===== config.mk =====
export PLATFORM = asap7
export DESIGN_NAME = mult_arbiter
export DESIGN_NICKNAME = d
export VERILOG_FILES = /design/src/rtl/mult_arbiter.sv
export SDC_FILE = /design/constraint.sdc
export NUM_CORES = 1
export LEC_CHECK = 0
export ABC_AREA = 1
export BUFFER_PORTS_ARGS = -buffer_cell BUFx3_ASAP7_75t_R
export CORE_ASPECT_RATIO = 0.75
export CORE_MARGIN = 2
export CORE_UTILIZATION = 54
export CORNER = TC
export DETAILED_ROUTE_END_ITERATION = 10
export PLACE_DENSITY_LB_ADDON = 0.08
export SLEW_MARGIN = 25
export SYNTH_ARGS = -nofsm -noshare
export SYNTH_HDL_FRONTEND = slang
export SYNTH_SLANG_ARGS = --single-unit

===== constraint.sdc =====
# times in ps, capacitances in fF
create_clock -name CLK -period 687 [get_ports CLK]
set_input_delay 34.35 -clock CLK [delete_from_list [all_inputs] [get_ports CLK]]
set_output_delay 34.35 -clock CLK [all_outputs]
set_load 5 [all_outputs]

===== src/rtl/mult_arbiter.sv =====
// mult_arbiter
//   Round-robin arbiter and sequencer that shares a single shift_add_mult unit
//   between N_REQ requesters. It latches the winning operand pair, pulses
//   M_ST, waits for M_DONE and returns the 2W-bit product to the granted
//   requester. If M_DONE never arrives, the multiplier is recovered with a
//   one-cycle M_RST pulse and an error response is returned.
//
// Ports
//   CLK, RST          clock, asynchronous active-low reset
//   REQ[N_REQ]        per-requester request level
//   REQ_PLIER/CAND    packed operands, requester i at [i*W +: W]
//   GNT[N_REQ]        one-hot pulse: operands captured
//   RSP_VALID[N_REQ]  one-hot pulse: result available
//   RSP_PRODUCT[2W]   result, held until the next response
//   RSP_ERR           error flag qualifying RSP_VALID (timeout)
//   BUSY              high whenever not IDLE
//   M_ST, M_RST       multiplier start pulse / active-high reset
//   M_PLIER, M_CAND   latched operands driven to the multiplier
//   M_DONE, M_PRODUCT multiplier completion and result
module mult_arbiter #(
  parameter int N_REQ   = 4,
  parameter int W       = 32,
  parameter int TIMEOUT = 80
) (
  input  logic               CLK,
  input  logic               RST,
  input  logic [N_REQ-1:0]   REQ,
  input  logic [N_REQ*W-1:0] REQ_PLIER,
  input  logic [N_REQ*W-1:0] REQ_CAND,
  output logic [N_REQ-1:0]   GNT,
  output logic [N_REQ-1:0]   RSP_VALID,
  output logic [2*W-1:0]     RSP_PRODUCT,
  output logic               RSP_ERR,
  output logic               BUSY,
  output logic               M_ST,
  output logic               M_RST,
  output logic [W-1:0]       M_PLIER,
  output logic [W-1:0]       M_CAND,
  input  logic               M_DONE,
  input  logic [2*W-1:0]     M_PRODUCT
);

  localparam int PW = (N_REQ > 1) ? $clog2(N_REQ) : 1;
  localparam int TW = $clog2(TIMEOUT + 1);

  typedef enum logic [1:0] {S_IDLE, S_ISSUE, S_WAIT, S_RESP} state_t;

  state_t          state;
  logic [PW-1:0]   ptr;
  logic [PW-1:0]   winner;
  logic [TW-1:0]   timer;
  logic            m_rst_pulse;

  logic [PW-1:0]   pick;
  logic [W-1:0]    sel_plier;
  logic [W-1:0]    sel_cand;

  function automatic logic [N_REQ-1:0] onehot(input logic [PW-1:0] idx);
    logic [N_REQ-1:0] o;
    o = '0;
    o[idx] = 1'b1;
    return o;
  endfunction

  function automatic logic [PW-1:0] next_ptr(input logic [PW-1:0] idx);
    if (idx == PW'(N_REQ - 1)) return '0;
    return idx + PW'(1);
  endfunction

  // Scan from the farthest offset down to offset 0 so the last hit, i.e. the
  // first requester at or after ptr (wrapping), is the one that sticks.
  always_comb begin
    pick = '0;
    for (int off = N_REQ - 1; off >= 0; off--) begin
      if (REQ[(int'(ptr) + off) % N_REQ]) pick = PW'((int'(ptr) + off) % N_REQ);
    end
  end

  always_comb begin
    sel_plier = REQ_PLIER[int'(pick)*W +: W];
    sel_cand  = REQ_CAND[int'(pick)*W +: W];
  end

  // The multiplier is held in reset for as long as the arbiter is, plus the
  // one-cycle recovery pulse after a timeout.
  assign M_RST = ~RST | m_rst_pulse;

  always_ff @(posedge CLK or negedge RST) begin
    if (!RST) begin
      state       <= S_IDLE;
      ptr         <= '0;
      winner      <= '0;
      timer       <= '0;
      m_rst_pulse <= 1'b0;
      GNT         <= '0;
      RSP_VALID   <= '0;
      RSP_ERR     <= 1'b0;
      RSP_PRODUCT <= '0;
      BUSY        <= 1'b0;
      M_ST        <= 1'b0;
      M_PLIER     <= '0;
      M_CAND      <= '0;
    end else begin
      case (state)
        S_IDLE: begin
          if (|REQ) begin
            winner  <= pick;
            M_PLIER <= sel_plier;
            M_CAND  <= sel_cand;
            GNT     <= onehot(pick);
            M_ST    <= 1'b1;
            BUSY    <= 1'b1;
            state   <= S_ISSUE;
          end
        end
        S_ISSUE: begin
          GNT   <= '0;
          M_ST  <= 1'b0;
          timer <= '0;
          state <= S_WAIT;
        end
        S_WAIT: begin
          timer <= timer + TW'(1);
          // timer==0 blanks a DONE left over from the previous operation;
          // DONE takes priority over a coincident timeout.
          if (M_DONE && (timer != '0)) begin
            RSP_PRODUCT <= M_PRODUCT;
            RSP_ERR     <= 1'b0;
            RSP_VALID   <= onehot(winner);
            state       <= S_RESP;
          end else if (timer == TW'(TIMEOUT)) begin
            RSP_PRODUCT <= '0;
            RSP_ERR     <= 1'b1;
            RSP_VALID   <= onehot(winner);
            m_rst_pulse <= 1'b1;
            state       <= S_RESP;
          end
        end
        S_RESP: begin
          RSP_VALID   <= '0;
          RSP_ERR     <= 1'b0;
          m_rst_pulse <= 1'b0;
          ptr         <= next_ptr(winner);
          BUSY        <= 1'b0;
          state       <= S_IDLE;
        end
        default: state <= S_IDLE;
      endcase
    end
  end

endmodule


---- Word-level counts from Yosys, hierarchy flattened ----
Index checks and enable logic that the tools add are counted.
operators by class
  eq/ne operators ......................... 9
  reduce and logical (&&, ||, !) cells .... 21
  order comparisons ....................... 8
  bitwise operators ....................... 5
  muxes and demuxes ....................... 43
  shifts and indexed selects .............. 2
  $add $sub $neg .......................... 5
operator list
  kind                   number
  $shiftx A128 B8 Y32    2
  $mux W64               2
  $mux W2                9
  $pmux W4 S2            2
  $mux W1                15
  $pmux W7 S2            1
  $lt A3 B4 Y1 const B   3
  $mux W4                3
  $reduce_and A2 Y1      6
  $reduce_bool A2 Y1     5
  $lt A2 B3 Y1 const B   3
  $bmux W1 S2            4
  $pmux W1 S2            4
  $pmux W2 S4            1
  $add A7 B1 Y7 const B  1
  $eq A7 B7 Y1 const B   1
  $reduce_bool A7 Y1     1
  $eq A2 B2 Y1 const B   3
  $ne A2 B2 Y1 const B   3
  $reduce_or A2 Y1       3
  $add A2 B1 Y2 const B  2
  $add A2 B2 Y2 const B  2
  $demux W1 S2           2
  $ge A2 B1 Y1 const B   2
  other kinds (9)        13
storage, ports and cells
  register bits after elaboration ......... 153
  output and inout bits ................... 140
  input bits .............................. 327
  logic and storage cells ................. 106

---- Longest topological paths before layout ----
Gate-level depths: netlist of the first run.
  depth after elaboration ................. 16
  gate-level depth with buffers ........... 14
  gate-level depth less buffers ........... 12

---- Worst setup path before layout of the first run ----
No wires, ideal clock.
  path type ............................... register to register
  start ................................... register ptr[1]
  end ..................................... register M_PLIER[12]
  buffers on the path ..................... 2
  period minus slack after synthesis ...... 357.2 ps
  cell stages (with the launch flop) ...... 12
  data arrival time ....................... 328.8 ps
  path slack .............................. 329.8 ps
  required time ........................... 658.7 ps
  library setup time ...................... 28.3 ps
  path through ............................ DFFASRHQNx1 > XOR2x2 > OAI21x1 > NAND2x1 > NOR2x1 > AND2x2 > OAI21x1 > BUFx3 > BUFx4f > NAND2x1 > AO21x1 > OAI21x1
on the way
  word-level cells in the longest chain between the ends .. 9
  elaborated cells on any way between the ends .. 19
  those cells by class .................... add/sub: 3; shift: 1; mux: 15
ends and longest elaborated chain
  element                                      RTL line  text
  from (decl)                                  49        logic [PW-1:0] ptr;
  from (signal assigned)                       143       ptr <= next_ptr(winner);
  $add A2 B2 Y2                                75        if (REQ[(int'(ptr) + off) % N_REQ]) pick = PW'((int'(ptr) + off) % N_REQ);
  $bmux W1 S2                                  75
  $mux W1 (not written as such) (2 in series)  75
  $mux W2 (3 in series)                        75
  $mux W2 *                                    75
  $shiftx A128 B8 Y32 *                        80        sel_plier = REQ_PLIER[int'(pick)*W +: W];
  to (signal assigned)                         108       M_PLIER <= sel_plier;
  to (decl)                                    37        output logic [W-1:0] M_PLIER,
Mark *: on every way between the ends. The rest lies on a longest branch, timed or not. The select of a mux whose other input is x is not followed.
A chain may end at the register's enable or synchronous reset.

---- Worst setup path in the final report of the first run ----
  start ................................... register ptr[0]
  end ..................................... register M_PLIER[17]
The elaborated chain is that of the path after synthesis.

==> results.md, run 1 <==
- Run status: finished clean
- Die Area: 410.3 um2
- First-pass DRT Iterations: 4
- Clock skew: 6.172 ps
- Vias: 15030
- Number of global-route vias before repair: 13760
- Total track usage: 15.30%
- M3 wire length: 2.706 mm
- Layout net count: 2440
- WP data arrival: 634 ps
- Sum Neg Setup Slack: 0 ps
- Crit. End Element: flip-flop
- DRT antenna net count: 0
- Max Buffers Root-to-Sink: 2
- H-tree depth: 4
- IO Pins: 467
- Yosys warnings: 1
- PortBufs: 466
- RSZ-0062 raised after global routing: no
- Die Y: 18.05 um
- CP Class: reg2reg
- Slew HR: 26.79%
- DR WL M4: 929 um
- CTS Root Cell: BUFx4
- Synth async-reset ratio: 100.0%
- R2R Setup Slk: 120 ps
- Hold Vio Cnt, Final: 0
- First-pass GRT wire length: 7.806 mm
- Cts repair resizes: 0
- Global route total overflow: 0
- Rows: 51
- Hold Path Class: in2reg
- Synth Area per Inst: 0.1254 um2
- Crit share post-route: 82.56%
- Fin. max-slew vios: 0
- Setup Viol. Count Final: 0
- WL/cell: 2.558 um
- Max Freq: 1763 MHz
- Vias per cell: 6.748
- Ant. Diodes: 0
- GP Congestion: 0.5804
- Register area share after synthesis: 40.81%
- # DRC: 0
- Primary FF master, synth: DFFASRHQNx1
- Largest net degree at the start of global routing: 103
- Worst skew pair latency: 87 ps
- Core Region: 256.5 um2
- R2R cell count: 13
- HPWL after DPL: 3.479 mm
- Power consumption: 2789 uW
- Critical Path RT: 754 ps
- Drt total wl: 5.697 mm
- Clock-pin transition on the worst setup and hold timing paths: 18 ps
- Setup crit start: ptr[0]$_DFFE_PN0P_
- Crit Reg-Reg Endpoint: M_PLIER[17]$_DFFE_PN0P_
- Distinct cell type count after synthesis: 27
- Crit path time final: 567.2 ps
- M2 wire length: 1.477 mm
- CP Capture Point: M_PLIER[17]$_DFFE_PN0P_
- Placed cell count: 1794
- FF+latch count, synth: 153
- Cell leakage power: 0.1707 uW
- Pwr Density: 12440 nW/um2
- Max_cap viols: 0
- Peak VDD IR: 0.005148 V
- Clock sinks: 153
- Mapped Cells: 1133
- CP max FO: 51
- Num CTS Buffers: 17
- Finished Layout Cells: 2227
- Initial Utilization: 55.40%
- TritonCTS clock tree: done
- Crit path launch type: flip-flop
- RR Startpoint: ptr[0]$_DFFE_PN0P_
- Area Overhead vs Synth: 57.77%
- Worst-Margin Slew: 234.3 ps
- Ratio of cells with drive above 1 in the final layout: 46.12%
- Die X: 22.73 um
- Synth Cell Area: 142.1 um2
- Number of DRC markers in iteration 0: 340
## state kept, by name, indices dropped and copies added (netlist names)
| name | cells |
|---|---|
| M_CAND | 32 |
| BUSY | 1 |
| RSP_VALID | 4 |
| RSP_PRODUCT | 64 |
| winner | 2 |
| GNT | 4 |
| timer | 7 |
| state | 2 |
| M_ST | 1 |
| M_PLIER | 32 |
| RSP_ERR | 1 |
| ptr | 2 |
| m_rst_pulse | 1 |
## Yosys cell counts (16+ instances only)
master       instances  share of area [%]
AND3x1              21                1.3
NAND2x1            142                8.7
BUFx3               16               0.98
AO21x1              75                4.6
INVx1              231                7.1
BUFx2               50                2.6
DFFASRHQNx1        153                 41
OR2x2               49                3.0
AO22x1              65                6.0
OAI21x1             72                5.9
AOI21x1            120                9.8
NOR2x1             102                6.3
## per-layer routing
| layer | share of wire (%) | track usage (%) | vias to the layer above |
|---|---|---|---|
| M5 | 10 | 8.402 | 6 |
| M3 | 47 | 30.50 | 1649 |
| M7 | 0.053 | 0 | - |
| M6 | 0 | 0 | 2 |
| M2 | 26 | 28.95 | 7615 |
| M1 | - | - | 5368 |
| M4 | 16 | 7.631 | 387 |
## layout by cell type (no fill, tap or decap), drive strengths merged
| master | n |
|---|---|
| AO32 | 7 |
| AND2 | 9 |
| OA21 | 4 |
| BUF | 897 |
| XOR2 | 1 |
| OA22 | 1 |
| TIEHI | 153 |
| NOR2 | 103 |
| INV | 242 |
| AO22 | 65 |
| OR4 | 1 |
| AOI21 | 120 |
| OR2 | 49 |
| OAI21 | 72 |
| XNOR2 | 2 |
| DFFASRHQN | 153 |
| AO21 | 75 |
| NAND2 | 143 |
| OR3 | 3 |
| AND3 | 21 |
| AND4 | 2 |
| CKINVDC | 2 |
## metrics by stage
| step | worst slack [ps] | util, % | instance area [um2] | hold WS [ps] |
|---|---|---|---|---|
| CTS | 147.8 | 85.59 | 219.6 | 0.08445 |
| global placement | 197.7 | 73.35 | 188.2 | 58.36 |
| detailed placement | 189.1 | 73.35 | 188.2 | 58.55 |
| global route | 103.8 | 87.41 | 224.2 | 0.04152 |
| floorplan | 329.8 | - | 148.8 | 13.19 |
| finish | 119.8 | 87.41 | 224.2 | 1.786 |
## worst min path at each step
stage	startpoint	end	cells after the start
2_1_floorplan	RST	BUSY$_DFFE_PN0P_	0
3_3_place_gp	M_PRODUCT[18]	RSP_PRODUCT[18]$_DFFE_PN0P_	2
3_5_place_dp	M_PRODUCT[52]	RSP_PRODUCT[52]$_DFFE_PN0P_	2
4_1_cts	M_PRODUCT[54]	RSP_PRODUCT[54]$_DFFE_PN0P_	4
5_1_grt	M_PRODUCT[30]	RSP_PRODUCT[30]$_DFFE_PN0P_	4
6_report	REQ_CAND[8]	M_CAND[8]$_DFFE_PN0P_	6
## area by class of cell
cell class	count	area, um2
Timing Repair Buffer	878	72.73
Sequential cell	153	58.00
Multi-Input combinational cell	678	68.45
Clock buffer	19	3.616
Clock inverter	12	1.545
Fill cell	1002	32.31
Tap cell	102	2.974
Inverter	232	10.22
Tie cell	153	6.692
## worst max-delay path: stages, from the launching register on
cell and delay (ps):
DFFASRHQNx1 99, INVx3 33, NAND2x1 20, NAND2x1 19, AND2x2 26, INVx1 11, NAND2x1 13, AOI21x1 18
NOR2x2 63, INVx2 109, AO21x1 47, BUFx2 21, OAI21x1 12, BUFx2 27
## report_power, final
| group | internal (uW) | total [uW] | switching (uW) | leakage [uW] |
|---|---|---|---|---|
| sequential | 437 | 509 | 72.2 | 0.0259 |
| clock | 117 | 237 | 119 | 0.00670 |
| combinational | 861 | 2040 | 1180 | 0.138 |
## timing repair
item,CTS,global route
setup buffers,0,0
endpoints found under the hold margin,178,32
hold buffers,360,37
## kinds of logic after synthesis
| family | Yosys count | synth area share (%) |
|---|---|---|
| compound gates | 344 | 27.34 |
| xor+xnor | 3 | 0.3385 |
| buf+inv | 301 | 11.00 |
| flops | 153 | 40.81 |
| other cells | 1 | 0.03078 |
| simple gates | 331 | 20.49 |
(Power assumes the default switching activity.)
==> run 2, diff against run 1 <==
CORE_UTILIZATION = 50   (was 54)
clock period = 590 ps   (was 687 ps; I/O delays follow)
==> run 2 against run 1 <==
  * Worst hold slack gained 0.40 ps
  * Final cell count grew 8.2%
  * Combinational power up 23%
  * Flip-flop and latch count unchanged
  * Largest power group unchanged
  * First-iteration DRC count increased by 14%
==> results.md, run 2 (same netlist as run 1, synthesis figures left out) <==
- Min-Delay Endpoint: M_PLIER[18]$_DFFE_PN0P_
- Worst-Margin Slew: 220.6 ps (-13.67 ps)
- Internal power: 1741 uW (+23%)
- GP Congestion: 0.5745 (-1.0%)
- RR Startpoint: ptr[0]$_DFFE_PN0P_
- Critical Path RT: 657 ps (-97 ps)
- Total track usage: 14.09% (-1.2 points)
- Crit Reg-Reg Endpoint: M_PLIER[17]$_DFFE_PN0P_
- CP max FO: 49 (-3.9%)
- WP data arrival: 591 ps (-43 ps)
- Crit path launch type: flip-flop
- Reg with most FFs: RSP_PRODUCT
- Comb pwr share: 74.1% (+0.8 points)
- R2R cell count: 15 (+2)
- Hold Path Class: in2reg
- Layout net count: 2617 (+7.3%)
- Run status: finished clean
- Drt total wl: 5.871 mm (+3.1%)
- DP Worst Slack: 140.4 ps (-48.73 ps)
- Top flop regs: RSP_PRODUCT (64), M_CAND (32), M_PLIER (32)
- Clock-pin transition on the worst setup and hold timing paths: 17 ps (about the same)
- Slew HR: 31.06% (+4.3 points)
- WL/cell: 2.437 um (-4.7%)
- PortBufs: 466 (unchanged)
- Cell leakage power: 0.1824 uW (+6.8%)
- Clock Power Share: 8.6% (about the same)
- Hold_sp: REQ_PLIER[82]
- Postcts setup bufs: 0 (unchanged)
- Die Area: 436.5 um2 (+6.4%)
- Core Region: 277.4 um2 (+8.1%)
- Pwr Density: 14300 nW/um2 (+15%)
- Crit share post-route: 88.73% (+6.2 points)
- Hold path depth: 5 (-1)
- Area Overhead vs Synth: 66.96%
- Hold Vio Cnt, Final: 0 (unchanged)
- Clock sinks: 153 (unchanged)
- Max Buffers Root-to-Sink: 2 (unchanged)
- IO Pins: 467 (unchanged)
- Crit. End Element: flip-flop
- RSZ-0062 raised after global routing: no
- Vias per cell: 6.548 (-3.0%)
- H-tree depth: 4 (unchanged)
- Max Freq: 1910 MHz (+8.3%)
- Sum Neg Setup Slack: 0 ps (unchanged)
- Ratio of cells with drive above 1 in the final layout: 50.28% (+4.2 points)
- Vias: 15780 (+5.0%)
- Switching Share: 48.69% (-0.59 points)
- # DRC: 0 (unchanged)
- Num CTS Buffers: 17 (unchanged)
- First-pass GRT wire length: 7.718 mm (-1.1%)
- Die X: 23.47 um (+3.2%)
- Die Y: 18.60 um (+3.0%)
- TritonCTS clock tree: done
- Initial Utilization: 51.23% (-4.2 points)
- Crit path time final: 523.5 ps (-43.70 ps)
- DRT antenna net count: 0 (unchanged)
- CP Class: reg2reg
- Post-layout worst setup margin: 66.50 ps (-53.30 ps)
- Clock skew: 6.316 ps (+0.1441 ps)
- First-pass DRT Iterations: 4 (unchanged)
- Rows: 53 (+3.9%)
- P_sw: 1652 uW (+20%)
- Setup Viol. Count Final: 0 (unchanged)
- Number of global-route vias before repair: 13580 (-1.3%)
- Worst skew pair latency: 87 ps (about the same)
- CTS Root Cell: BUFx4
- Largest register FFs: 64 (unchanged)
- R2R Setup Slk: 67 ps (-53 ps)
- Number of DRC markers in iteration 0: 388 (+14%)
- Share of power burned in registers: 17.3% (-1.0 points)
- Max_cap viols: 0 (unchanged)
- Global route total overflow: 0 (unchanged)
- HPWL after DPL: 3.538 mm (+1.7%)
- Fin. max-slew vios: 0 (unchanged)
- Most common cell after layout, fill and taps aside: BUFx2
- Ant. Diodes: 0 (unchanged)
- Largest net degree at the start of global routing: 92 (-11%)
- Peak VDD IR: 0.007631 V (+48%)
- Commonest cells after routing, fill and taps aside: BUFx2 (571), BUFx3 (476), INVx1 (229)
==> run 2: cell types whose count changed in the layout (fill, tap and decap cells not counted), sizes merged <==
cell | before | now
BUF | 897 | 1073
CKINVDC | 2 | 5
INV | 242 | 241
==> run 2: through the flow <==
step / power, uW / cell area [um2] / std cells / util (%) / hold slack, ps
final: 3393 / 237.3 / 2409 / 85.54 / 2.185
after global routing: 3493 / 237.3 / 2409 / 85.54 / 0.1290
after CTS: 3085 / 222.1 / 2205 / 80.04 / -20.97
after detailed placement: 2531 / 189.1 / 1805 / 68.16 / 53.69
after global placement: 2516 / 189.1 / 1805 / 68.16 / 53.51
after floorplan: 2154 / 148.8 / 1285 / - / 8.337
==> run 2: cell type report <==
class	instances	area (um2)
repair buffers	1055	84.68
multi-input cells	678	68.45
flip-flops and latches	153	58.00
fillers	1056	40.12
inverters	232	10.22
tie cells	153	6.692
clock buffers	18	3.572
well taps	106	3.091
clock inverters	14	2.581
==> run 2: worst max-delay path, cell delays in order (launching register included) <==
cell	delay, ps
DFFASRHQNx1	98
INVx3	33
NAND2x1	20
NAND2x1	13
AND2x2	29
NOR2x1	23
INVx1	16
AOI21x1	11
AOI21x1	21
BUFx6f	39
BUFx24	53
NAND2x1	18
AO21x1	25
BUFx2	21
OAI21x1	12
BUFx2	24
==> run 2: per-layer routing <==
layer / share of wire, % / GRT usage, % / wire length [um]
M2: 27 / 26.32 / 1570
M3: 48 / 27.20 / 2842
M4: 15 / 7.378 / 890
M5: 9.5 / 8.974 / 556
M6: 0.10 / 0 / 6
M7: 0.085 / 0 / 5
==> run 2: what timing repair did <==
action	in CTS	in global routing
resized for setup	0	0
hold buffers	368	203
hold endpoints to repair	197	68
==> run 2: worst max path at each step <==
stage	depth (start not counted)	endpoint	from
final	15	M_PLIER[17]$_DFFE_PN0P_	ptr[0]$_DFFE_PN0P_
after global routing	15	M_PLIER[17]$_DFFE_PN0P_	ptr[0]$_DFFE_PN0P_
after CTS	14	M_CAND[0]$_DFFE_PN0P_	ptr[0]$_DFFE_PN0P_
after detailed placement	12	M_CAND[4]$_DFFE_PN0P_	ptr[0]$_DFFE_PN0P_
after global placement	12	M_CAND[3]$_DFFE_PN0P_	ptr[0]$_DFFE_PN0P_
after floorplan	11	M_PLIER[12]$_DFFE_PN0P_	ptr[1]$_DFFE_PN0P_
==> run 2: power by group through the flow <==
stage                     clock, uW  combinational (uW)  sequential, uW
after CTS                       288                2220             583
final                           291                2510             588
after global placement            0                1930             587
after floorplan                   0                1580             578
after global routing            301                2600             595
after detailed placement          0                1940             589
==> run 3, diff against run 2 <==
CORE_UTILIZATION = 30   (was 50)
==> run 3 against run 2 <==
  * Routed wire length fell by 14%
  * Sequential power fell by 0.7%
  * Count of clock-buffer cells in the layout rose by 2
  * Via count fell by 14%
  * Maximum frequency rose by 1.5%
  * Sequential share of layout area rose by 1.2 points
  * Total power fell by 4.2%
  * Critical path depth fell by 1
  * Utilization fell by 37 points
  * Critical endpoint is now M_PLIER[23]$_DFFE_PN0P_
==> results.md, run 3 (same netlist as run 1, synthesis figures left out) <==
- Peak VDD IR: 0.006465 V (-15%)
- Fin. max-slew vios: 0 (unchanged)
- Clock sinks: 153 (unchanged)
- Crit path launch type: flip-flop
- TritonCTS clock tree: done
- Max_cap viols: 0 (unchanged)
- Drt total wl: 5.033 mm (-14%)
- Number of DRC markers in iteration 0: 196 (-49%)
- CP peak stage delay: 97 ps (about the same)
- Top flop regs: RSP_PRODUCT (64), M_CAND (32), M_PLIER (32)
- Crit path time final: 516.0 ps (-7.526 ps)
- Hold path depth: 6 (+1)
- Total track usage: 9.082% (-5.0 points)
- RR Startpoint: ptr[0]$_DFFE_PN0P_
- CP bufs+invs: 5 (-1)
- P_sw: 1545 uW (-6.5%)
- Initial Utilization: 30.45% (-21 points)
- Worst-Margin Slew: 231.9 ps (+11.31 ps)
- Num CTS Buffers: 17 (unchanged)
- Hold Path Class: in2reg
- Max Freq: 1938 MHz (+1.5%)
- R2R cell count: 14 (-1)
- Setup Viol. Count Final: 0 (unchanged)
- Clock skew: 6.639 ps (+0.3229 ps)
- First-pass DRT Iterations: 4 (unchanged)
- IO Pins: 467 (unchanged)
- Slew HR: 27.53% (-3.5 points)
- PortBufs: 466 (unchanged)
- Die Area: 665.7 um2 (+53%)
- Area Overhead vs Synth: 59.34%
- CTS Root Cell: BUFx8
- Crit Reg-Reg Endpoint: M_PLIER[23]$_DFFE_PN0P_
- Vias per cell: 6.000 (-8.4%)
- CP max FO: 58 (+18%)
- Ant. Diodes: 0 (unchanged)
- Switching Share: 47.53% (-1.2 points)
- Critical Path RT: 649 ps (-8 ps)
- Worst skew pair latency: 81 ps (-6 ps)
- Die X: 29.13 um (+24%)
- Layout net count: 2444 (-6.6%)
- Commonest cells after routing, fill and taps aside: BUFx3 (475), BUFx2 (400), INVx1 (229)
- Max Buffers Root-to-Sink: 2 (unchanged)
- # DRC: 0 (unchanged)
- Top cell family by delay on the critical path: simple AND/OR/NAND/NOR gates
- Hold Vio Cnt, Final: 0 (unchanged)
- Ratio of cells with drive above 1 in the final layout: 46.22% (-4.1 points)
- R2R Setup Slk: 74 ps (+8 ps)
- CP Class: reg2reg
- Clock Power Share: 11.2% (+2.6 points)
- Critical-path cell list: INVx3 > NAND2x1 > NAND2x1 > AND2x2 > NOR2x1 > NOR2x1 > INVx1 > OAI21x1 > BUFx6f > OR2x2 > AOI21x1 > BUFx2 > OAI21x1 > BUFx2
- Largest net degree at the start of global routing: 76 (-17%)
- First-pass GRT wire length: 7.565 mm (-2.0%)
- Postcts setup bufs: 0 (unchanged)
- RSZ-0062 raised after global routing: no
- HPWL after DPL: 3.846 mm (+8.7%)
- Rows: 69 (+30%)
- Pwr Density: 14350 nW/um2 (+0.39%)
- Clock-pin transition on the worst setup and hold timing paths: 14 ps (-3 ps)
- Vias: 13600 (-14%)
- Largest register FFs: 64 (unchanged)
- Reg with most FFs: RSP_PRODUCT
- Cell leakage power: 0.1718 uW (-5.8%)
- Power consumption: 3251 uW (-4.2%)
- Die Y: 22.85 um (+23%)
- Sum Neg Setup Slack: 0 ps (unchanged)
- Cts hold-fix bufs: 375 (+1.9%)
- Comb pwr share: 70.8% (-3.3 points)
- WL/cell: 2.220 um (-8.9%)
- GP Congestion: 0.5631 (-2.0%)
- Global route total overflow: 0 (unchanged)
- Number of global-route vias before repair: 13270 (-2.3%)
- Crit share post-route: 87.45% (-1.3 points)
- Critical-path top delay cell: DFFASRHQNx1
- Hold_sp: REQ_CAND[29]
- Cts repair resizes: 0 (unchanged)
- DRT antenna net count: 0 (unchanged)
- Min-Delay Endpoint: M_CAND[29]$_DFFE_PN0P_
- H-tree depth: 4 (unchanged)
- Share of power burned in registers: 18.0% (+0.7 points)
- WP data arrival: 575 ps (-16 ps)
- Internal power: 1706 uW (-2.0%)
- Run status: finished clean
- Most common cell after layout, fill and taps aside: BUFx3
- Core Region: 466.8 um2 (+68%)
- Crit. End Element: flip-flop
## run 3: cell count changes in the layout (fill, tap and decap cells not counted), sizes merged
cell     change
CKINVDC      -3
BUF        -171
## run 3: power by group through the flow
stage / logic, uW / clock network, uW / registers, uW
after CTS: 2290 / 372 / 585
after detailed placement: 1970 / 0 / 589
after global routing: 2430 / 381 / 593
final: 2300 / 364 / 584
after floorplan: 1580 / 0 / 578
after global placement: 1970 / 0 / 588
## run 3: worst max-delay path by stage
stage	startpoint	end	slack, ps	cells after the start
2_1_floorplan	ptr[1]$_DFFE_PN0P_	M_PLIER[12]$_DFFE_PN0P_	233	11
3_3_place_gp	ptr[0]$_DFFE_PN0P_	M_PLIER[8]$_DFFE_PN0P_	140	12
3_5_place_dp	ptr[0]$_DFFE_PN0P_	M_PLIER[28]$_DFFE_PN0P_	136	12
4_1_cts	ptr[0]$_DFFE_PN0P_	M_CAND[0]$_DFFE_PN0P_	98	14
5_1_grt	ptr[0]$_DFFE_PN0P_	M_PLIER[23]$_DFFE_PN0P_	62	14
6_report	ptr[0]$_DFFE_PN0P_	M_PLIER[23]$_DFFE_PN0P_	74	14
## run 3: metal layers
| metal | wire length (um) | track usage (%) |
|---|---|---|
| M2 | 1727 | 17.34 |
| M3 | 2261 | 16.97 |
| M4 | 474 | 4.470 |
| M5 | 569 | 6.177 |
| M6 | 0 | 0 |
| M7 | 0 | 0 |
## run 3: cell type report
type | count | area (um2)
clock buffers | 20 | 5.730
inverters | 232 | 10.22
repair buffers | 882 | 71.82
fillers | 2688 | 240.3
multi-input cells | 678 | 68.45
flip-flops and latches | 153 | 58.00
tie cells | 153 | 6.692
clock inverters | 11 | 1.516
well taps | 138 | 4.024
## run 3: per-stage QoR
step,hold slack [ps],cell area (um2),std cells,util [%],worst slack [ps]
floorplan,8.337,148.8,1285,-,232.8
global placement,45.31,190.1,1837,40.73,139.5
detailed placement,45.86,190.1,1837,40.73,135.6
CTS,-13.72,224.7,2243,48.14,97.67
global route,0.1812,226.5,2267,48.51,62.45
finish,3.564,226.5,2267,48.51,74.03
## run 3: worst reg2reg max path, stage by stage, from the launching register on
cell and delay, ps:
DFFASRHQNx1 97, INVx3 34, NAND2x1 20, NAND2x1 14, AND2x2 29, NOR2x1 23
NOR2x1 20, INVx1 15, OAI21x1 19, BUFx6f 37, OR2x2 123, AOI21x1 11
BUFx2 22, OAI21x1 7, BUFx2 24
